The PDK used here is IHP SG13G2 with a modified .lib file: the timing, capacitance and power values were changed, while the .lef, .gds and wire RC files are unchanged. All results below are for the modified .lib, and differ from what the original PDK gives.

$ cat config.mk
export PLATFORM = ihp-sg13g2
export DESIGN_NAME = vote_tally_scheduler
export DESIGN_NICKNAME = d
export VERILOG_FILES = /design/src/rtl/vote_pkg.sv /design/src/rtl/bcd_digit_step.sv /design/src/rtl/vote_tally_scheduler.sv
export SDC_FILE = /design/constraint.sdc
export NUM_CORES = 1
export LEC_CHECK = 0
export BUFFER_PORTS_ARGS = -buffer_cell sg13g2_buf_2
export CAP_MARGIN = 20
export CORE_UTILIZATION = 40
export CTS_CLUSTER_DIAMETER = 200
export CTS_CLUSTER_SIZE = 7
export DETAILED_ROUTE_END_ITERATION = 16
export GPL_ROUTABILITY_DRIVEN = 0
export LIB_FILES = /design/modified/sg13g2_stdcell_typ_1p20V_25C.lib
export MAX_ROUTING_LAYER = Metal4
export SLEW_MARGIN = 20
export SYNTH_ARGS = -nofsm -noshare
export SYNTH_HDL_FRONTEND = slang
export SYNTH_SLANG_ARGS = --single-unit
$ cat constraint.sdc
create_clock -name clock -period 4.9 [get_ports clock]
set_input_delay 1.47 -clock clock [delete_from_list [all_inputs] [get_ports clock]]
set_output_delay 1.47 -clock clock [all_outputs]
set_load 0.05 [all_outputs]
$ cat src/rtl/vote_pkg.sv
// Shared types and constants for the vote tally scheduler and its BCD step.
package vote_pkg;

  typedef logic [3:0] bcd_digit_t;

  localparam bcd_digit_t BCD_MAX = 4'd9;

  typedef enum logic [1:0] {
    IDLE,
    INC,
    DONE
  } state_t;

endpackage

$ cat src/rtl/bcd_digit_step.sv
// One BCD digit plus carry-in; a 9 with carry wraps to 0 and carries out.
module bcd_digit_step
  import vote_pkg::*;
(
  input  bcd_digit_t i_digit,
  input  logic       i_carry,
  output bcd_digit_t o_digit,
  output logic       o_carry
);

  always_comb begin
    o_digit = i_digit;
    o_carry = 1'b0;
    if (i_carry) begin
      if (i_digit == BCD_MAX) begin
        o_digit = '0;
        o_carry = 1'b1;
      end else begin
        o_digit = i_digit + 4'd1;
      end
    end
  end

endmodule

$ cat src/rtl/vote_tally_scheduler.sv
// Round-robin shared digit-serial BCD incrementer for per-candidate vote tallies.
// Optional running total of all votes when VOTE_TOTAL_EN is defined.
module vote_tally_scheduler
  import vote_pkg::*;
#(
  parameter int NUM_CAND = 4,
  parameter int DIGITS   = 3
) (
  input  logic                        clock,
  input  logic                        reset,
  input  logic [NUM_CAND-1:0]         vote_req,
  output logic [NUM_CAND-1:0]         vote_ack,
  output logic                        busy,
  input  logic [$clog2(NUM_CAND)-1:0] rd_sel,
  output logic [4*DIGITS-1:0]         rd_count,
  output logic [NUM_CAND-1:0]         sat,
`ifdef VOTE_TOTAL_EN
  output logic [4*(DIGITS+1)-1:0]     total_count,
`endif
  output state_t                      dbg_state
);

  localparam int SEL_W = $clog2(NUM_CAND);
  localparam int TW    = 4*DIGITS;
`ifdef VOTE_TOTAL_EN
  localparam int XW = 4*(DIGITS+1);
  // Tally digits, one turnaround cycle, then the DIGITS+1 total digits.
  localparam logic [3:0] LAST_STEP = 4'(2*DIGITS+1);
  localparam logic [3:0] TURN_STEP = 4'(DIGITS);
`else
  localparam logic [3:0] LAST_STEP = 4'(DIGITS-1);
`endif

  state_t                r_state, w_state_next;
  logic [SEL_W-1:0]      r_ptr, r_grant, w_grant;
  logic [3:0]            r_step;
  logic                  r_carry, w_tally_carry;
  logic [TW-1:0]         r_work;
  logic [TW+3:0]         w_work_rot;
  logic [TW-1:0]         r_tally [NUM_CAND];
  logic [NUM_CAND-1:0]   r_armed, r_ack, r_sat, w_eligible, w_ack_next;
  logic [TW-1:0]         r_rd;
  logic                  w_found, w_rd_ok;
  logic [SEL_W-1:0]      w_idx;
  bcd_digit_t            w_step_din, w_dout;
  logic                  w_cout;

  assign w_eligible = vote_req & r_armed;
  assign w_rd_ok    = {1'b0, rd_sel} < (SEL_W+1)'(NUM_CAND);
  assign w_work_rot = {w_dout, r_work};

  // First eligible requester at or after the pointer, wrapping.
  always_comb begin
    w_grant = r_ptr;
    w_found = 1'b0;
    w_idx   = r_ptr;
    for (int k = 0; k < NUM_CAND; k++) begin
      if (!w_found && w_eligible[w_idx]) begin
        w_grant = w_idx;
        w_found = 1'b1;
      end
      w_idx = (w_idx == SEL_W'(NUM_CAND-1)) ? '0 : w_idx + 1'b1;
    end
  end

  always_comb begin
    w_state_next = r_state;
    w_ack_next   = '0;
    case (r_state)
      IDLE: if (w_found) w_state_next = INC;
      INC:  if (r_step == LAST_STEP) w_state_next = DONE;
      DONE: begin
        w_state_next = IDLE;
        w_ack_next   = NUM_CAND'(1) << r_grant;
      end
      default: w_state_next = IDLE;
    endcase
  end

`ifdef VOTE_TOTAL_EN
  logic          r_tcarry, w_tot_phase;
  logic [XW-1:0] r_tot_work, r_total;
  logic [XW+3:0] w_tot_rot;

  assign w_tot_phase   = r_step > TURN_STEP;
  assign w_step_din    = w_tot_phase ? r_tot_work[3:0] : r_work[3:0];
  assign w_tot_rot     = {w_dout, r_tot_work};
  assign w_tally_carry = r_tcarry;
  assign total_count   = r_total;
`else
  assign w_step_din    = r_work[3:0];
  assign w_tally_carry = r_carry;
`endif

  bcd_digit_step u_step (
    .i_digit (w_step_din),
    .i_carry (r_carry),
    .o_digit (w_dout),
    .o_carry (w_cout)
  );

  always_ff @(posedge clock) begin
    if (reset) begin
      r_state <= IDLE;
      r_ptr   <= '0;
      r_grant <= '0;
      r_step  <= '0;
      r_carry <= 1'b0;
      r_work  <= '0;
      r_armed <= '1;
      r_ack   <= '0;
      r_sat   <= '0;
      r_rd    <= '0;
      for (int i = 0; i < NUM_CAND; i++) r_tally[i] <= '0;
`ifdef VOTE_TOTAL_EN
      r_tcarry   <= 1'b0;
      r_tot_work <= '0;
      r_total    <= '0;
`endif
    end else begin
      r_state <= w_state_next;
      r_ack   <= w_ack_next;
      // A press is consumed by its ack and re-armed only once released.
      r_armed <= ~vote_req | (r_armed & ~w_ack_next);
      r_rd    <= w_rd_ok ? r_tally[rd_sel] : '0;
      case (r_state)
        IDLE: if (w_found) begin
          r_grant <= w_grant;
          r_work  <= r_tally[w_grant];
          r_step  <= '0;
          r_carry <= 1'b1;
`ifdef VOTE_TOTAL_EN
          r_tot_work <= r_total;
`endif
        end
        INC: begin
          r_step  <= r_step + 4'd1;
          r_carry <= w_cout;
`ifdef VOTE_TOTAL_EN
          if (r_step < TURN_STEP) begin
            r_work <= w_work_rot[TW+3:4];
          end else if (r_step == TURN_STEP) begin
            r_tcarry <= r_carry;
            r_carry  <= 1'b1;
          end else begin
            r_tot_work <= w_tot_rot[XW+3:4];
          end
`else
          r_work <= w_work_rot[TW+3:4];
`endif
        end
        DONE: begin
          // A carry out of the top digit means the tally was all 9s: hold it.
          if (w_tally_carry) r_sat[r_grant] <= 1'b1;
          else               r_tally[r_grant] <= r_work;
`ifdef VOTE_TOTAL_EN
          if (!r_carry) r_total <= r_tot_work;
`endif
          r_ptr <= (r_grant == SEL_W'(NUM_CAND-1)) ? '0 : r_grant + 1'b1;
        end
        default: ;
      endcase
    end
  end

  assign vote_ack  = r_ack;
  assign busy      = (r_state != IDLE);
  assign rd_count  = r_rd;
  assign sat       = r_sat;
  assign dbg_state = r_state;

endmodule

$ cat ihp-sg13g2_excerpts/config.mk
# Excerpt of ihp-sg13g2/config.mk
# A value set with ?= is a default, which the design's own settings replace.
export DONT_USE_CELLS += \
sg13g2_lgcp_1 \
sg13g2_sighold \
sg13g2_slgcp_1 \
sg13g2_dfrbp_2
export IO_PLACER_V ?= Metal2
export IO_PLACER_H ?= Metal3
export MIN_ROUTING_LAYER    ?= Metal2
export MAX_ROUTING_LAYER    ?= Metal5
$ cat ihp-sg13g2_excerpts/tech.lef
# Excerpt of ihp-sg13g2/lef/sg13g2_tech.lef
LAYER Metal2
  TYPE ROUTING ;
  DIRECTION VERTICAL ;
  PITCH 0.48 ;
  WIDTH 0.20 ;
END Metal2
LAYER Metal3
  TYPE ROUTING ;
  DIRECTION HORIZONTAL ;
  PITCH 0.42 ;
  WIDTH 0.20 ;
END Metal3
LAYER Metal4
  TYPE ROUTING ;
  DIRECTION VERTICAL ;
  PITCH 0.48 ;
  WIDTH 0.20 ;
END Metal4
LAYER Metal5
  TYPE ROUTING ;
  DIRECTION HORIZONTAL ;
  PITCH 0.42 ;
  WIDTH 0.20 ;
END Metal5
# Excerpt of ihp-sg13g2/lef/sg13g2_stdcell.lef
SITE CoreSite
  CLASS CORE ;
  SIZE 0.48 BY 3.78 ;
END CoreSite
$ cat ihp-sg13g2_excerpts/setRC.tcl
# Excerpt of ihp-sg13g2/setRC.tcl
# Resistance in kohm and capacitance in pF, per um of wire. Final timing uses extracted values instead.
set_layer_rc -layer Metal2 -resistance 2.53519E-03 -capacitance 1.69121E-04
set_layer_rc -layer Metal3 -resistance 1.54329E-03 -capacitance 1.82832E-04
set_layer_rc -layer Metal4 -resistance 6.31424E-04 -capacitance 1.66454E-04
set_layer_rc -layer Metal5 -resistance 6.84051E-04 -capacitance 8.57431E-05
set_wire_rc -signal -resistance 2.07259E-03 -capacitance 1.73072E-04
set_wire_rc -clock -resistance 2.48603E-03 -capacitance 1.44812E-04
$ cat ihp-sg13g2_excerpts/modified/cells.lib
/* modified .lib: these are not the original PDK's values */
/* An excerpt, not the whole library; the values are the modified ones that the flow read. Cells:
   for some kinds of gate, the type with the most instances after synthesis (run 1). Some cells of
   the worst setup path after synthesis (run 1) are included. Some of that path's arcs have their
   delay table, with only the index points near the path's slews and loads. Where several tables fit
   an arc's edges, the slowest sets its delay; tables that set no delay on this path are left out.
   The other tables are samples, cut to their first index points. Other cells, attributes and tables
   are omitted. */
/* /design/modified/sg13g2_stdcell_typ_1p20V_25C.lib (modified) */
library (sg13g2_stdcell_typ_1p20V_25C) {
  delay_model : table_lookup;
  capacitive_load_unit (1,pf);
  leakage_power_unit : "1pW";
  time_unit : "1ns";
  voltage_unit : "1V";
  nom_voltage : 1.2;
  power_lut_template (POWER_7x7ds1) {
    variable_1 : input_transition_time;
    variable_2 : total_output_net_capacitance;
  }
  lu_table_template (TIMING_DELAY_7x7ds1) {
    variable_1 : input_net_transition;
    variable_2 : total_output_net_capacitance;
  }
  power_lut_template (passive_POWER_7x1ds1) {
    variable_1 : input_transition_time;
  }
  cell (sg13g2_a221oi_1) {
    area : 14.5152;
    pin (Y) {
      direction : "output";
      function : "!((A1*A2)+(B1*B2)+C1)";
      timing () {
        related_pin : "C1";
        timing_sense : negative_unate;
        timing_type : combinational;
        when : "(!A1 * !A2 * B1 * !B2)";
        cell_rise (TIMING_DELAY_7x7ds1) {
          index_1 ("0.0186, 0.0966");
          index_2 ("0.001, 0.0234");
          values ( \
            "0.0803027, 0.300808", \
            "0.117788, 0.343438" \
          );
        }
        cell_fall (TIMING_DELAY_7x7ds1) {
          index_1 ("0.0186, 0.0966");
          index_2 ("0.001, 0.0234");
          values ( \
            "0.0332193, 0.10119", \
            "0.066325, 0.162679" \
          );
        }
      }
    }
    pin (A1) {
      direction : "input";
      capacitance : 0.00299622;
    }
    pin (A2) {
      direction : "input";
      capacitance : 0.00303249;
    }
    pin (B1) {
      direction : "input";
      capacitance : 0.00295378;
    }
    pin (B2) {
      direction : "input";
      capacitance : 0.0030508;
    }
    pin (C1) {
      direction : "input";
      capacitance : 0.00288446;
    }
  }
  cell (sg13g2_a22oi_1) {
    area : 10.8486;
    cell_leakage_power : 126.367;
    pin (Y) {
      direction : "output";
      function : "!((A1*A2)+(B1*B2))";
      internal_power () {
        related_pin : "B2";
        rise_power (POWER_7x7ds1) {
          index_1 ("0.0186, 0.0966");
          index_2 ("0.001, 0.0234");
          values ( \
            "0.0021409, 0.00234306", \
            "0.00192181, 0.00215598" \
          );
        }
      }
    }
    pin (A1) {
      direction : "input";
      capacitance : 0.00313465;
    }
    pin (A2) {
      direction : "input";
      capacitance : 0.00312665;
    }
    pin (B1) {
      direction : "input";
      capacitance : 0.00306825;
    }
    pin (B2) {
      direction : "input";
      capacitance : 0.00304554;
    }
  }
  cell (sg13g2_and2_1) {
    area : 9.072;
    cell_leakage_power : 161.004;
    pin (X) {
      direction : "output";
      function : "(A*B)";
    }
    pin (A) {
      direction : "input";
      capacitance : 0.00200862;
    }
    pin (B) {
      direction : "input";
      capacitance : 0.00200353;
    }
  }
  cell (sg13g2_and4_2) {
    area : 16.3296;
    pin (X) {
      direction : "output";
      function : "(A*B*C*D)";
      timing () {
        related_pin : "C";
        timing_sense : positive_unate;
        timing_type : combinational;
        cell_rise (TIMING_DELAY_7x7ds1) {
          index_1 ("0.0186, 0.0966");
          index_2 ("0.001, 0.0468, 0.078");
          values ( \
            "0.169025, 0.270694, 0.319834", \
            "0.198896, 0.301315, 0.350695" \
          );
        }
      }
    }
    pin (A) {
      direction : "input";
      capacitance : 0.0018752;
    }
    pin (B) {
      direction : "input";
      capacitance : 0.00196914;
    }
    pin (C) {
      direction : "input";
      capacitance : 0.00196741;
    }
    pin (D) {
      direction : "input";
      capacitance : 0.00197271;
    }
  }
  cell (sg13g2_buf_1) {
    area : 7.2576;
    cell_leakage_power : 70.6029;
    pin (X) {
      direction : "output";
      function : "A";
    }
    pin (A) {
      direction : "input";
      capacitance : 0.00167491;
    }
  }
  cell (sg13g2_buf_2) {
    area : 9.072;
    pin (X) {
      direction : "output";
      function : "A";
      timing () {
        related_pin : "A";
        timing_sense : positive_unate;
        timing_type : combinational;
        cell_rise (TIMING_DELAY_7x7ds1) {
          index_1 ("0.0186, 0.0966, 0.174");
          index_2 ("0.001, 0.0468, 0.078");
          values ( \
            "0.0639179, 0.14387, 0.193762", \
            "0.1066, 0.187784, 0.237622", \
            "0.134216, 0.217089, 0.267003" \
          );
        }
      }
    }
    pin (A) {
      direction : "input";
      capacitance : 0.00193825;
    }
  }
  cell (sg13g2_dfrbpq_1) {
    area : 48.9888;
    cell_leakage_power : 444.149;
    pin (Q) {
      direction : "output";
      function : "IQ";
      timing () {
        related_pin : "CLK";
        timing_sense : non_unate;
        timing_type : rising_edge;
        cell_rise (TIMING_DELAY_7x7ds1) {
          index_1 ("0.0186, 0.0966, 0.174");
          index_2 ("0.001, 0.0234, 0.039");
          values ( \
            "0.128176, 0.181676, 0.217195", \
            "0.158984, 0.212956, 0.24857", \
            "0.180033, 0.233905, 0.26951" \
          );
        }
      }
    }
    pin (CLK) {
      direction : "input";
      capacitance : 0.00265889;
      internal_power () {
        rise_power (passive_POWER_7x1ds1) {
          index_1 ("0.0186, 0.0966, 0.174");
          values ( \
            "0.00961072, 0.00927463, 0.0092976" \
          );
        }
      }
    }
    pin (D) {
      direction : "input";
      capacitance : 0.00136284;
    }
    pin (RESET_B) {
      direction : "input";
      capacitance : 0.00488319;
    }
    ff (IQ,IQN) {
      clear : "RESET_B'";
      clocked_on : "CLK";
      next_state : "D";
    }
  }
  cell (sg13g2_inv_1) {
    area : 5.4432;
    cell_leakage_power : 62.3732;
    pin (Y) {
      direction : "output";
      function : "!(A)";
      timing () {
        related_pin : "A";
        timing_sense : negative_unate;
        timing_type : combinational;
        cell_rise (TIMING_DELAY_7x7ds1) {
          index_1 ("0.0186, 0.0966");
          index_2 ("0.001, 0.0234");
          values ( \
            "0.0203591, 0.0840479", \
            "0.0394351, 0.126105" \
          );
        }
      }
    }
    pin (A) {
      direction : "input";
      capacitance : 0.00286745;
    }
  }
  cell (sg13g2_mux2_1) {
    area : 18.144;
    cell_leakage_power : 280.826;
    pin (X) {
      direction : "output";
      function : "(!S*A0)+(S*A1)";
      timing () {
        related_pin : "A0";
        timing_sense : positive_unate;
        timing_type : combinational;
        cell_rise (TIMING_DELAY_7x7ds1) {
          index_1 ("0.0186, 0.0966");
          index_2 ("0.001, 0.0234, 0.039");
          values ( \
            "0.087094, 0.164946, 0.213881", \
            "0.126244, 0.204463, 0.253504" \
          );
        }
      }
    }
    pin (A0) {
      direction : "input";
      capacitance : 0.00269713;
    }
    pin (A1) {
      direction : "input";
      capacitance : 0.00279807;
    }
    pin (S) {
      direction : "input";
      capacitance : 0.0048988;
    }
  }
  cell (sg13g2_nand2_1) {
    area : 7.2576;
    cell_leakage_power : 71.4961;
    pin (Y) {
      direction : "output";
      function : "!(A*B)";
      internal_power () {
        related_pin : "B";
        rise_power (POWER_7x7ds1) {
          index_1 ("0.0186, 0.0966, 0.174");
          index_2 ("0.001, 0.0234");
          values ( \
            "0.0012468, 0.0013411", \
            "0.00114929, 0.00125409", \
            "0.00122365, 0.00121467" \
          );
        }
      }
    }
    pin (A) {
      direction : "input";
      capacitance : 0.00303023;
    }
    pin (B) {
      direction : "input";
      capacitance : 0.00312703;
    }
  }
  cell (sg13g2_nand2b_1) {
    area : 9.072;
    pin (Y) {
      direction : "output";
      function : "!(!A_N*B)";
      timing () {
        related_pin : "A_N";
        timing_sense : positive_unate;
        timing_type : combinational;
        cell_rise (TIMING_DELAY_7x7ds1) {
          index_1 ("0.0966, 0.174");
          index_2 ("0.001, 0.0234, 0.039");
          values ( \
            "0.0999661, 0.177237, 0.228376", \
            "0.124576, 0.202554, 0.253612" \
          );
        }
      }
    }
    pin (A_N) {
      direction : "input";
      capacitance : 0.00235429;
    }
    pin (B) {
      direction : "input";
      capacitance : 0.00317664;
    }
  }
  cell (sg13g2_nor2_1) {
    area : 7.2576;
    cell_leakage_power : 82.0943;
    pin (Y) {
      direction : "output";
      function : "!(A+B)";
      timing () {
        related_pin : "A";
        timing_sense : negative_unate;
        timing_type : combinational;
        cell_rise (TIMING_DELAY_7x7ds1) {
          index_1 ("0.0186, 0.0966");
          index_2 ("0.001, 0.0234, 0.039");
          values ( \
            "0.0629219, 0.259375, 0.394044", \
            "0.0984159, 0.30606, 0.441182" \
          );
        }
      }
    }
    pin (A) {
      direction : "input";
      capacitance : 0.00243254;
    }
    pin (B) {
      direction : "input";
      capacitance : 0.00233525;
    }
  }
  cell (sg13g2_o21ai_1) {
    area : 9.072;
    cell_leakage_power : 135.505;
    pin (Y) {
      direction : "output";
      function : "!((A1+A2)*B1)";
      timing () {
        related_pin : "A1";
        timing_sense : negative_unate;
        timing_type : combinational;
        cell_rise (TIMING_DELAY_7x7ds1) {
          index_1 ("0.0186, 0.0966");
          index_2 ("0.001, 0.0234, 0.039");
          values ( \
            "0.0995938, 0.333204, 0.493166", \
            "0.142069, 0.381488, 0.541871" \
          );
        }
      }
    }
    pin (A1) {
      direction : "input";
      capacitance : 0.00252866;
    }
    pin (A2) {
      direction : "input";
      capacitance : 0.00250545;
    }
    pin (B1) {
      direction : "input";
      capacitance : 0.00240722;
    }
  }
  cell (sg13g2_or2_1) {
    area : 9.072;
    cell_leakage_power : 135.576;
    pin (X) {
      direction : "output";
      function : "(A+B)";
      timing () {
        related_pin : "A";
        timing_sense : positive_unate;
        timing_type : combinational;
        cell_rise (TIMING_DELAY_7x7ds1) {
          index_1 ("0.0186, 0.0966, 0.174");
          index_2 ("0.001, 0.0234");
          values ( \
            "0.062567, 0.135799", \
            "0.103819, 0.177631", \
            "0.130422, 0.205199" \
          );
        }
      }
    }
    pin (A) {
      direction : "input";
      capacitance : 0.00219719;
    }
    pin (B) {
      direction : "input";
      capacitance : 0.00204444;
    }
  }
  cell (sg13g2_tiehi) {
    area : 7.2576;
    cell_leakage_power : 44.1302;
    pin (L_HI) {
      direction : "output";
      function : "1";
    }
  }
  cell (sg13g2_xor2_1) {
    area : 14.5152;
    cell_leakage_power : 216.236;
    pin (X) {
      direction : "output";
      function : "(A^B)";
      timing () {
        related_pin : "A";
        timing_sense : non_unate;
        timing_type : combinational;
        cell_rise (TIMING_DELAY_7x7ds1) {
          index_1 ("0.0186, 0.0966, 0.174");
          index_2 ("0.001, 0.0234");
          values ( \
            "0.0458064, 0.14872", \
            "0.0681249, 0.174538", \
            "0.081783, 0.196271" \
          );
        }
      }
    }
    pin (A) {
      direction : "input";
      capacitance : 0.00442386;
    }
    pin (B) {
      direction : "input";
      capacitance : 0.00395442;
    }
  }
}
Results with the modified .lib:
* Word-level counts from Yosys, hierarchy flattened
Memory sizes are Yosys's and may differ from the RTL's. A register that Yosys moved wholly into a read port is not among the register bits.
Index checks and enable logic that the tools add are counted.
** Word-level totals
- Output and inout port bits :: 23
- Bits in registers :: 35
- Bits of input ports :: 8
- Memories kept :: 1
- Logic and storage cells :: 98
- Latch bits :: 0
- RAM bits :: 48
- ROM bits :: 0
** Memories
- r_tally :: words 4, width 12, rd ports 2, clocked after memory_dff 1, write ports 4, RTL line vote_tally_scheduler.sv:40 : logic [TW-1:0] r_tally [NUM_CAND];
** Operators by class
- Add/sub/neg operators :: 6
- Equality and inequality tests :: 10
- Reductions and logical operators :: 15
- Mux-type cells :: 44
- Div/mod/pow operators :: 0
- Bitwise gates (word level) :: 6
- Shifts and indexed selects :: 1
- Magnitude comparators :: 6
- Multipliers :: 0
** Operators by type and width (count)
- $mux 12 :: 2
- $pmux 12 s2 :: 1
- $mux 2 :: 10
- $mux 1 :: 19
- $mux 4 :: 4
- $lt 2x3->1 const B :: 5
- $reduce_or 12->1 :: 1
- $eq 2x2->1 const B :: 5
- $add 2x1->2 const B :: 4
- $add 4x1->4 const B :: 2
- $and 4x4->4 :: 2
- $bmux 1 s2 :: 4
- $not 4->4 :: 2
- $or 4x4->4 :: 2
- $pmux 4 s2 :: 1
- $reduce_and 2->1 :: 4
- $eq 4x2->1 const B :: 1
- $eq 4x4->1 const B :: 1
- $logic_and 1x1->1 :: 4
- $ne 2x2->1 const B :: 2
- $pmux 2 s2 :: 1
- $reduce_bool 2->1 :: 2
- $shl 1x2->4 const A :: 1
- $logic_not 1->1 :: 3
- 5 further kinds :: 5

* Longest topological paths before layout
Gate-level depths: netlist (run 1).
An unclocked memory read counts as a cell.
- Depth in word-level cells :: 16
- Gate-level depth with buffers :: 9

* Cells and area by module
From an unflattened synthesis (run 1), not the netlist that was laid out.
** Unflattened totals
- Cells, all modules :: 490
- Area, all modules :: 8686.7 µm²
** Modules (own cells, without submodules)
- vote_tally_scheduler :: cells an instance 475, area an instance 8530.6 µm², seq. area each 4653.9 µm², instances 1
- bcd_digit_step :: cells an instance 15, area an instance 156.0 µm², seq. area each 0.0 µm², instances 1

* Worst setup path before layout (run 1)
OpenSTA, ideal clock, no wires.
- Kind :: in2reg
- From :: input port vote_req[1]
- To :: register r_work[2]
- Buffers on the path :: 3
- Library setup time :: 0.117 ns
- Slack :: 2.249 ns
- Arrival time :: 2.534 ns
- Stages on the path :: 9
- Cell sequence :: buf_8 a22oi_1 a221oi_1 a221oi_1 buf_2 buf_2 nand2b_1 and4_2 a221oi_1
** On the way
- Word-level cells in the longest chain between the ends :: 16
- Elaborated cells on any way between the ends :: 27
- Classes of those cells :: eq/ne: 1; mux: 17; bitwise: 1; reduce/logical: 7; memory: 1
** RTL lines
- start: declaration :: RTL line vote_tally_scheduler.sv:11 : input logic [NUM_CAND-1:0] vote_req,
- $and 4x4->4 * :: RTL line vote_tally_scheduler.sv:48 : assign w_eligible = vote_req & r_armed;
- $bmux 1 s2 :: RTL line vote_tally_scheduler.sv:58 : if (!w_found && w_eligible[w_idx]) begin
- $mux 1 (not written as such) :: RTL line vote_tally_scheduler.sv:58
- $mux 1 :: RTL line vote_tally_scheduler.sv:58
- $logic_not 1->1 :: RTL line vote_tally_scheduler.sv:58
- $logic_and 1x1->1 :: RTL line vote_tally_scheduler.sv:58
- $mux 1 :: RTL line vote_tally_scheduler.sv:58
- $logic_not 1->1 :: RTL line vote_tally_scheduler.sv:58
- $logic_and 1x1->1 :: RTL line vote_tally_scheduler.sv:58
- $mux 1 :: RTL line vote_tally_scheduler.sv:58
- $logic_not 1->1 :: RTL line vote_tally_scheduler.sv:58
- $logic_and 1x1->1 :: RTL line vote_tally_scheduler.sv:58
- $mux 2 :: RTL line vote_tally_scheduler.sv:58
- $mem_v2 4x12
- $mux 12 :: RTL line vote_tally_scheduler.sv:127 : IDLE: if (w_found) begin
- $pmux 12 s2 :: RTL line vote_tally_scheduler.sv:126 : case (r_state)
- end signal: assignment :: RTL line vote_tally_scheduler.sv:129 : r_work <= r_tally[w_grant];
- end signal: assignment :: RTL line vote_tally_scheduler.sv:149 : r_work <= w_work_rot[TW+3:4];
- end: declaration :: RTL line vote_tally_scheduler.sv:38 : logic [TW-1:0] r_work;
Every way passes the cells marked *; elsewhere a longest branch is shown, timed or not. The select of a mux whose other input is x is not followed.
A chain may end at the register's enable or synchronous reset.

* Final worst setup path (run 1)
- From :: input port vote_req[3]
- To :: register r_work[10]
The elaborated chain is that of the path after synthesis.

* Use of the excerpt's cells after synthesis (run 1)
** Cells by type
- dfrbpq_1 :: count 95, area 4653.9 µm²
- nand2_1 :: count 80, area 580.6 µm²
- inv_1 :: count 47, area 255.8 µm²
- o21ai_1 :: count 40, area 362.9 µm²
- a22oi_1 :: count 37, area 401.4 µm²
- buf_1 :: count 31, area 225.0 µm²
- and2_1 :: count 23, area 208.7 µm²
- buf_2 :: count 17, area 154.2 µm²
- nand2b_1 :: count 16, area 145.2 µm²
- nor2_1 :: count 15, area 108.9 µm²
- a221oi_1 :: count 14, area 203.2 µm²
- mux2_1 :: count 13, area 235.9 µm²
- and4_2 :: count 4, area 65.3 µm²
- or2_1 :: count 4, area 36.3 µm²
- xor2_1 :: count 1, area 14.5 µm²
- tiehi :: count 1, area 7.3 µm²
- types not in the excerpt (16) :: count 77, area 1141.3 µm²
- all cells :: count 515, area 8800.3 µm²

* Slew, load and delay along the worst setup path after synthesis (run 1)
OpenSTA, ideal clock, no wires.
** Launch
- Kind :: in2reg
- Input arrival :: 1.4700 ns
** Arcs
- buf_8 :: pins A to X, transitions fall to fall, slew at the input 0.0000 ns, load capacitance 0.0140 pF, cell delay 0.0670 ns
- a22oi_1 :: pins B2 to Y, transitions fall to rise, slew at the input 0.0231 ns, load capacitance 0.0030 pF, cell delay 0.0819 ns
- a221oi_1 :: pins B1 to Y, transitions rise to fall, slew at the input 0.0869 ns, load capacitance 0.0028 pF, cell delay 0.1079 ns
- a221oi_1 :: pins C1 to Y, transitions fall to rise, slew at the input 0.0900 ns, load capacitance 0.0020 pF, cell delay 0.1244 ns
- buf_2 :: pins A to X, transitions rise to rise, slew at the input 0.1257 ns, load capacitance 0.0380 pF, cell delay 0.1830 ns
- buf_2 :: pins A to X, transitions rise to rise, slew at the input 0.1009 ns, load capacitance 0.0375 pF, cell delay 0.1729 ns
- nand2b_1 :: pins A_N to Y, transitions rise to rise, slew at the input 0.0994 ns, load capacitance 0.0020 pF, cell delay 0.1043 ns
- and4_2 :: pins C to X, transitions rise to rise, slew at the input 0.0293 ns, load capacitance 0.0030 pF, cell delay 0.1775 ns
- a221oi_1 :: pins C1 to Y, transitions rise to fall, slew at the input 0.0434 ns, load capacitance 0.0014 pF, cell delay 0.0450 ns
** End of the path
- Arrival time :: 2.5338 ns
- Required time :: 4.7831 ns
- Slack :: 2.2493 ns

Results with the modified .lib:
==> impl_metrics.json, run 1 <==
{
  "floorplan.core_area_mm2": 0.02124,
  "post-route-min-period_ns": 3.133,
  "ir_drop_v": 0.002131,
  "drt_first_iter_violations": 214,
  "placement.io_buffers": 30,
  "min_path_cells": 2,
  "slowest_delay_ns": 0.58,
  "synth_cells": 515,
  "instances_no_fill": 644,
  "timing.max_cap.violations": 0,
  "timing_max_transition_violations_final": 0,
  "worst-slew-pin-transition_ns": 0.6638,
  "totalPowerFinal_mw": 1.763,
  "cp_data_arrival_time_ns": 3.31,
  "synth_warnings": 1,
  "run_status": "finished, violations left",
  "number_of_max_fanout_violations_in_the_final_report": 1,
  "grt_max_degree": 17,
  "drc_errors": 0,
  "hold_ws_ns": 0.2652,
  "timing.critical_path.buf_inv": 2,
  "via_count": 3824,
  "pin_count": 31,
  "fin_worst_skew_ns": 0.008440,
  "antennaDiodeCount": 0,
  "finalSetupViolations": 0,
  "worst_r2r_path_depth": 7,
  "vias_per_inst": 5.938,
  "yosys_register_bits": 95,
  "routed_wirelength_mm": 16.65,
  "post-route-util_pct": 48.76,
  "die_width_um": 183.3,
  "layout_worst_path_cycle_share_pct": 63.94,
  "layout.cells.most_common_list": "dfrbpq_1 (95), tiehi (95), nand2_1 (80)",
  "worst_slew_margin_rel_pct": 73.53,
  "initial_antenna_violation_count": 0,
  "netlist-cell-type-count": 32,
  "min_path_type": "register to register",
  "worst_setup_hold_path_clk_slew_ns": 0.03,
  "fin_tns_setup_ns": 0,
  "dieArea_mm2": 0.03361,
  "detail_route.wl_per_cell_um": 25.86,
  "rrSetupSlack_ns": 2.83,
  "timing.fmax_mhz": 319.2,
  "row_count": 38,
  "first_pass_grt_wire_length_mm": 26.22,
  "antenna_left": 0,
  "power-per-cell-area_mw_per_mm2": 170.2,
  "tritoncts": "done",
  "drtPass1Iterations": 5,
  "num-nets-final": 653,
  "first_global_vias": 3911,
  "initial_core_util_pct": 41.45,
  "clk_path_buf_depth": 2,
  "critical-path-slowest-cell": "a221oi_1",
  "tapcell.inserted": 0,
  "worstReg2RegEnd": "r_work[10]",
  "clock_sinks": 95,
  "cp_common_cell": "a221oi_1",
  "synth.avg_cell_area_um2": 17.09,
  "worst_hold_path.endpoint": "sat[1]",
  "timing.critical_path.cells": "buf_2, and2_1, o21ai_1, a221oi_1, buf_1, mux2_1, a221oi_1, a22oi_1",
  "dp.cells": 626,
  "fp.dieH_um": 183.3,
  "post_cts_resized": 0,
  "layout_area_growth_over_synthesis_pct": 17.65,
  "layout.filler_cells": 1231,
  "timing.critical_path.fanout_max": 8,
  "worstPathRequired_ns": 5.08,
  "drive_gt1_share_pct": 9.006,
  "clock_tree.htree_level_count": 4,
  "dominantRegCellSynth": "dfrbpq_1",
  "clockRootBuffer": "buf_8",
  "cts-buffers-inserted": 17,
  "rr_startpoint": "r_armed[3]",
  "mappedNetlistArea_mm2": 0.008802,
  "timing.hold.worst.start": "sat[1]",
  "worst_setup_path_end_kind": "register",
  "grtUsageTotal_pct": 9.582,
  "clk-insertion-delay-late_ns": 0.30,
  "cellLeakagePower_nw": 565.1,
  "grt.overflow.total": 0,
  "grt_setup_unrepaired": "no",
  "synth-seq-area-share_pct": 52.88,
  "dp.final_hpwl_mm": 12.50,
  "final_hold_viol_count": 0,
  "cts_hold_buffers": 0,
  "postCtsSetupRepairBufs": 0,
  "worst_path_dominant_cell_family": "compound AO/OA/AOI/OAI gates",
  "failed_checks": "fanout limit",
  "critical_path.startpoint_type": "input port",
  "timing.setup.critical_path_class": "input port to register"
}
==> sequential cells by signal, indices dropped and copies added, names as in the netlist <==
name and flops:
r_tally 48, r_work 12, rd_count 12, r_armed 4
r_step 4, sat 4, vote_ack 4, dbg_state 2
r_grant 2, r_ptr 2, r_carry 1
==> worst reg2reg max path, stage by stage, from the launching register on <==
cell and delay [ns]:
dfrbpq_1 0.18, and2_1 0.13, o21ai_1 0.11, a221oi_1 0.58, buf_1 0.37, mux2_1 0.25
a221oi_1 0.21, a22oi_1 0.12
==> per-layer routing <==
metal / routed length (µm) / track usage (%) / up-vias
Metal3: 7187 / 10.74 / 102
Metal2: 8997 / 17.46 / 1723
Metal5: 0 / - / -
Metal1: - / - / 1999
Metal4: 469 / 0.2004 / 0
==> cell usage after synthesis (2+ instances only) <==
library cell	instances	area share (%)
a21o_1	2	0.29
a21oi_1	17	1.8
a221oi_1	14	2.3
a22oi_1	37	4.6
and2_1	23	2.4
and3_1	4	0.58
and4_1	2	0.33
and4_2	4	0.74
buf_1	31	2.6
buf_2	17	1.8
buf_8	2	0.54
dfrbpq_1	95	53
inv_1	47	2.9
mux2_1	13	2.7
mux4_1	12	5.2
nand2_1	80	6.6
nand2b_1	16	1.6
nand3_1	10	1.0
nand4_1	3	0.37
nor2_1	15	1.2
nor2_2	2	0.25
nor2b_1	7	0.72
nor2b_2	2	0.29
nor3_1	10	1.0
o21ai_1	40	4.1
or2_1	4	0.41
==> final cells by class <==
| class | count | area (µm²) | share of cell area [%] |
|---|---|---|---|
| sequential | 95 | 4654 | 44.94 |
| multi-input combinational | 321 | 3444 | 33.26 |
| clock buffer | 18 | 763.9 | 7.377 |
| tie | 95 | 689.5 | 6.658 |
| timing repair buffer | 68 | 547.9 | 5.292 |
| inverter | 47 | 255.8 | 2.471 |
==> worst max path at each step <==
stage,start,cells after the start,to
after floorplan,vote_req[1],9,r_work[2]
after global placement,vote_req[3],8,r_work[8]
after detailed placement,vote_req[3],8,r_work[8]
after CTS,vote_req[3],8,r_work[8]
after global routing,vote_req[3],8,r_work[3]
final,vote_req[3],8,r_work[10]
==> cells by family (layout without fill, tap and decap cells) <==
| group | after synthesis | in the layout | share of synthesized area (%) |
|---|---|---|---|
| compound gates | 111 | 111 | 13.20 |
| xor+xnor | 1 | 1 | 0.1649 |
| buf+inv | 98 | 133 | 7.917 |
| flops | 95 | 95 | 52.88 |
| mux | 25 | 25 | 7.876 |
| other cells | 1 | 95 | 0.08247 |
| simple gates | 184 | 184 | 17.88 |
==> where the power goes <==
part / switching (mW) / total (mW) / internal [mW]
clock: 0.207 / 0.751 / 0.543
sequential: 0.00997 / 0.929 / 0.919
combinational: 0.0513 / 0.0828 / 0.0314
==> metrics by stage <==
| step | cell area (µm²) | worst slack (ns) |
|---|---|---|
| final | 10350 | 1.767 |
| after floorplan | 9484 | 2.249 |
| after CTS | 10350 | 1.794 |
| after global placement | 9591 | 1.518 |
| after detailed placement | 9591 | 1.472 |
| after global routing | 10350 | 1.627 |
Power figures use the tool's default switching activity.
==> run 2, diff against run 1 <==
- ABC_AREA: not set -> 1
- clock period: 4.9 -> 2.5 ns (I/O delays scaled with it)
Results with the modified .lib:
==> run 2 against run 1 <==
  * Sequential power is 98% higher
  * Largest power group unchanged
  * Non-clock buffer count grew 14
  * Hold slack improved by 0.012 ns
  * Setup slack lost 1.5 ns
  * Cell area up 6.8%
  * The flow still finishes with violations (fanout limit)
==> impl_metrics.json, run 2 <==
{
  "worst_setup_path_end_kind": "register",
  "netlist-cell-type-count": 30,
  "grt_max_degree": 17,
  "number_of_max_fanout_violations_in_the_final_report": 1,
  "dominantRegCellSynth": "dfrbpq_1",
  "final_design_area_no_fill_mm2": 0.01106,
  "post-route-min-period_ns": 2.192,
  "routed-wl-metal4_um": 819,
  "fin_tns_setup_ns": 0,
  "mappedNetlistArea_mm2": 0.009502,
  "routed.top_layer": "Metal4",
  "library_cell_with_the_largest_summed_area_after_synthesis": "dfrbpq_1",
  "ir_drop_v": 0.006892,
  "worst-slew-pin-transition_ns": 0.3002,
  "first_pass_grt_wire_length_mm": 29.07,
  "layout.filler_cells": 1442,
  "clk-insertion-delay-late_ns": 0.30,
  "antenna_left": 0,
  "synth-seq-area-share_pct": 48.98,
  "fp.dieH_um": 189.1,
  "timing.max_cap.violations": 0,
  "pin_count": 31,
  "layout_area_growth_over_synthesis_pct": 16.42,
  "initial_core_util_pct": 40.91,
  "cts-buffers-inserted": 17,
  "reg_with_most_ffs": "r_tally",
  "via_count": 4516,
  "grt_setup_unrepaired": "no",
  "synth-compound-area-share_pct": 12.60,
  "floorplan.core_area_mm2": 0.02322,
  "simple_gate_share_of_the_synthesized_area_pct": 26.24,
  "grt.overflow.total": 0,
  "synth.area.top_cells": "dfrbpq_1 (49%), nand2_1 (12%), o21ai_1 (11%)",
  "dp_slack_ns": 0.03866,
  "vias_per_inst": 5.507,
  "totalPowerFinal_mw": 3.560,
  "clk_path_buf_depth": 2,
  "worstPathRequired_ns": 2.71,
  "proportion_of_synthesized_area_in_mux_cells_pct": 0,
  "num-nets-final": 829,
  "synth.most_common_cell": "nand2_1",
  "finalSetupViolations": 0,
  "synth_cells": 667,
  "layout_worst_path_cycle_share_pct": 87.66,
  "row_count": 40,
  "ff_latch_area_mm2": 0.004654,
  "tritoncts": "done",
  "clockRootBuffer": "buf_8",
  "postCtsSetupRepairBufs": 0,
  "drt_first_iter_violations": 233,
  "run_status": "finished, violations left",
  "placement.io_buffers": 30,
  "fin_worst_skew_ns": 0.002540,
  "critical_path.startpoint_type": "input port",
  "timing.fmax_mhz": 456.3,
  "dieArea_mm2": 0.03577,
  "worst_slew_margin_rel_pct": 88.03,
  "power-per-cell-area_mw_per_mm2": 321.8,
  "layout.cells.most_common_list": "nand2_1 (159), o21ai_1 (110), dfrbpq_1 (95), tiehi (95), inv_1 (87)",
  "post_cts_resized": 0,
  "dp.final_hpwl_mm": 14.05,
  "synth.avg_cell_area_um2": 14.25,
  "worst_setup_hold_path_clk_slew_ns": 0.03,
  "largest_reg_flops": 48,
  "drive_gt1_share_pct": 11.10,
  "failed_checks": "fanout limit",
  "clock_sinks": 95,
  "first_global_vias": 4579,
  "cp_data_arrival_time_ns": 2.40,
  "setup_slack_ns": 0.3084,
  "die_width_um": 189.1,
  "synth_xor_area_share_pct": 0.6110,
  "wl_metal3_mm": 8.570,
  "clock_tree.htree_level_count": 4,
  "route.layer.metal2.wl_mm": 9.083,
  "layout.cells.most_common": "nand2_1",
  "routed_wirelength_mm": 18.47,
  "synth_comb_area_leader": "simple AND/OR/NAND/NOR gates",
  "drc_errors": 0,
  "tapcell.inserted": 0,
  "multi_input_area_mm2": 0.003749,
  "yosys_register_bits": 95,
  "final_hold_viol_count": 0,
  "drtPass1Iterations": 4,
  "detail_route.wl_per_cell_um": 22.53,
  "timing.critical_path.fanout_max": 7,
  "post_dp_cell_area_mm2": 0.01030,
  "initial_antenna_violation_count": 0,
  "cellLeakagePower_nw": 619.8,
  "antennaDiodeCount": 0,
  "cts_hold_buffers": 0,
  "timing.setup.critical_path_class": "input port to register",
  "synthDominantCellAreaShare_pct": 48.98,
  "min_path_type": "register to register",
  "grtUsageTotal_pct": 9.951,
  "post_synth_most_frequent_cells": "nand2_1 (159), o21ai_1 (110), dfrbpq_1 (95)",
  "timing_max_transition_violations_final": 0,
  "synth_warnings": 1
}
-- run 2: final cells by class --
type | instances | share of cell area, %
tie | 95 | 6.233
inverter | 95 | 4.904
clock buffer | 18 | 6.905
multi-input combinational | 435 | 33.89
sequential | 95 | 42.07
timing repair buffer | 82 | 6.003
-- run 2: where the power goes --
| group | switching [mW] | internal (mW) |
|---|---|---|
| clock network | 0.405 | 1.07 |
| registers | 0.0180 | 1.82 |
| logic | 0.187 | 0.0660 |
| total | 0.609 | 2.95 |
-- run 2: path summary, 6_finish.rpt --
kind | startpoint | slack [ns] | cells past startpoint | end
setup / recovery | vote_req[2] | 0.31 | 18 | r_work[10]
hold reg to reg | r_tally[0][4] | 0.28 | 2 | r_tally[0][4]
hold / removal | r_tally[0][4] | 0.28 | 2 | r_tally[0][4]
setup reg to reg | r_ptr[0] | 0.55 | 16 | r_work[10]
-- run 2: cell families after synthesis --
group	Yosys count
other	1
buffers and inverters	136
xor gates and xnor gates	4
DFF	95
and+or+nand+nor	301
AOI/OAI and AO/OA	130
-- run 2: layer usage --
metal   track usage, %  vias up
Metal5               -        -
Metal4               0        0
Metal3           12.26      101
Metal2           16.90     2006
Metal1               -     2409
-- run 2: critical path: stages --
cell	delay, ns
buf_2	0.07
nand2_1	0.06
nand2_1	0.05
nand2_1	0.09
nand2_1	0.07
nand2_1	0.08
nor2_1	0.11
nand3_1	0.13
nand2_2	0.08
xnor2_1	0.15
buf_2	0.19
buf_2	0.15
nand2_2	0.07
nand3_1	0.06
nand3_1	0.11
nand3_1	0.08
nand2b_2	0.05
inv_1	0.03
-- run 2: metrics by stage --
| stage | std cells | util, % | hold WS [ns] |
|---|---|---|---|
| floorplan | 761 | - | 0.2534 |
| global placement | 802 | 44.34 | 0.2666 |
| detailed placement | 802 | 44.34 | 0.2698 |
| CTS | 820 | 47.63 | 0.2771 |
| global route | 820 | 47.63 | 0.2896 |
| finish | 820 | 47.63 | 0.2774 |
==> run 3, diff against run 2 <==
- PLACE_DENSITY: not set -> 0.68
- clock period: 2.5 -> 1.9 ns (I/O delays scaled with it)
Results with the modified .lib:
==> run 3 against run 2 <==
  * The run still ends with fanout limit unresolved
  * Critical path depth increased by 1
  * Cell count grew 5.5%
  * Routed wire length up 1.8%
  * Clock-buffer cell count unchanged
  * Highest routed layer unchanged
  * Via count grew 2.3%
  * Sequential cell count is the same
  * Non-clock buffer count rose by 45
  * Die area did not move
==> impl_metrics.json, run 3 (same netlist as run 2, synthesis figures left out) <==
{
  "worst_setup_path_end_kind": "register",
  "cellLeakagePower_nw": 602.3,
  "clk-insertion-delay-late_ns": 0.31,
  "layout_area_growth_over_synthesis_pct": 22.95,
  "antennaDiodeCount": 0,
  "timing.critical_path.fanout_max": 7,
  "worst_hold_path.endpoint": "r_tally[0][1]",
  "failed_checks": "fanout limit",
  "first_pass_grt_wire_length_mm": 29.58,
  "final_hold_viol_count": 0,
  "grt_max_degree": 17,
  "detail_route.wl_per_cell_um": 21.74,
  "initial_core_util_pct": 40.91,
  "antenna_left": 0,
  "critical-path-slowest-cell": "nand3_1",
  "first_global_vias": 4676,
  "timing.hold.worst.start": "r_tally[0][1]",
  "grt.overflow.total": 0,
  "largest_reg_flops": 48,
  "clock_sinks": 95,
  "layout.cells.most_common": "nand2_1",
  "clockRootBuffer": "buf_8",
  "min_path_type": "register to register",
  "timing.setup.critical_path_class": "input port to register",
  "worst_setup_hold_path_clk_slew_ns": 0.03,
  "die_width_um": 189.1,
  "drive_gt1_share_pct": 13.99,
  "rr_startpoint": "r_ptr[1]",
  "route.layer.metal2.wl_mm": 9.861,
  "cp_data_arrival_time_ns": 2.11,
  "layout_worst_path_cycle_share_pct": 99.82,
  "tapcell.inserted": 0,
  "rrSetupSlack_ns": 0.05,
  "drt_first_iter_violations": 231,
  "timing_max_transition_violations_final": 0,
  "cts_hold_buffers": 0,
  "drtPass1Iterations": 4,
  "timing.critical_path.cells": "buf_8, nand2_1, nand2_1, nand2_2, nand2_2, nand2_2, and2_2, nand3_1, nand2_2, xnor2_1, buf_1, buf_8, buf_1, nand2_1, nand3_1, nand3_1, nand3_1, nand2b_1, inv_1",
  "worstPathRequired_ns": 2.11,
  "dp_slack_ns": -0.4422,
  "grt_setup_unrepaired": "yes",
  "placement.io_buffers": 30,
  "worst-slew-pin-transition_ns": 0.2889,
  "post-route-min-period_ns": 1.897,
  "clock_tree.htree_level_count": 4,
  "worst_r2r_path_depth": 17,
  "worstReg2RegEnd": "r_work[11]",
  "via_count": 4618,
  "layout.cells.most_common_list": "nand2_1 (149), o21ai_1 (110), tiehi (95)",
  "routed-wl-metal4_um": 712,
  "vias_per_inst": 5.339,
  "routed_wirelength_mm": 18.81,
  "finalSetupViolations": 0,
  "critical_path.startpoint_type": "input port",
  "reg_with_most_ffs": "r_tally",
  "fin_worst_skew_ns": 0.006164,
  "number_of_max_fanout_violations_in_the_final_report": 1,
  "run_status": "finished, violations left",
  "setup_slack_ns": 0.003343,
  "clk_path_buf_depth": 2,
  "dp.final_hpwl_mm": 14.14,
  "tritoncts": "done",
  "worst_slew_margin_rel_pct": 88.48,
  "grtUsageTotal_pct": 10.14,
  "row_count": 40,
  "drc_errors": 0,
  "dieArea_mm2": 0.03577,
  "timing.max_cap.violations": 0,
  "num-nets-final": 874,
  "min_path_cells": 2,
  "floorplan.core_area_mm2": 0.02322,
  "slowest_delay_ns": 0.16,
  "totalPowerFinal_mw": 4.750,
  "power-per-cell-area_mw_per_mm2": 406.6,
  "initial_antenna_violation_count": 0,
  "cts-buffers-inserted": 17,
  "fp.dieH_um": 189.1,
  "ir_drop_v": 0.01645,
  "pin_count": 31,
  "fin_tns_setup_ns": 0,
  "wl_metal3_mm": 8.235,
  "timing.fmax_mhz": 527.2
}
run 3: changes by cell type in the layout (fill, tap and decap cells not counted), moves of 10 or more:
cell,before,now
nand2_1,159,149
buf_1,44,74
buf_8,1,13
nand2_2,15,25
run 3: area by class of cell:
type                    count  area [µm²]
fillers                  1387       11540
flip-flops and latches     95        4656
multi-input cells         435        3796
repair buffers            127        1234
clock buffers              18       763.9
tie cells                  95       689.5
inverters                  95       544.3
run 3: what timing repair did:
item,4_1_cts,5_1_grt
hold endpoints to repair,0,0
setup buffers,3,8
pin swaps,1,28
gates resized for setup,4,35
endpoints found under the setup margin,12,12
run 3: metal layers:
layer   global-route usage, %  up-vias  share of wire (%)
Metal3                  11.80      101                 44
Metal5                      -        -                  0
Metal4                0.08743        0                3.8
Metal1                      -     2484                  -
Metal2                  18.02     2033                 52
run 3: stage by stage:
step | utilization (%) | std cells | hold WS [ns] | cell area (µm²)
floorplan | - | 761 | 0.2534 | 10180
global placement | 45.47 | 836 | 0.2642 | 10560
detailed placement | 45.47 | 836 | 0.2716 | 10560
CTS | 48.95 | 857 | 0.2799 | 11370
global route | 50.30 | 865 | 0.2875 | 11680
finish | 50.30 | 865 | 0.2781 | 11680
run 3: how the worst max path moves through the flow:
| stage | endpoint | depth (start not counted) | from | slack, ns |
|---|---|---|---|---|
| final | r_work[11] | 19 | vote_req[2] | 0.003 |
| after global routing | r_work[6] | 19 | vote_req[0] | -0.12 |
| after CTS | r_work[2] | 19 | vote_req[3] | -0.02 |
| after detailed placement | r_work[1] | 18 | vote_req[3] | -0.44 |
| after global placement | r_work[2] | 18 | vote_req[2] | -0.39 |
| after floorplan | r_work[4] | 19 | vote_req[3] | 0.02 |
run 3: power breakdown:
group          internal [mW]  total [mW]  switching [mW]
Clock                   1.40        1.94           0.540
Sequential              2.39        2.41          0.0220
Combinational          0.138       0.391           0.253
run 3: critical path: cells and delay by family:
kind | cells | cell delay, ns
simple gates | 13 | 1.06
buf+inv | 5 | 0.40
xor+xnor | 1 | 0.10
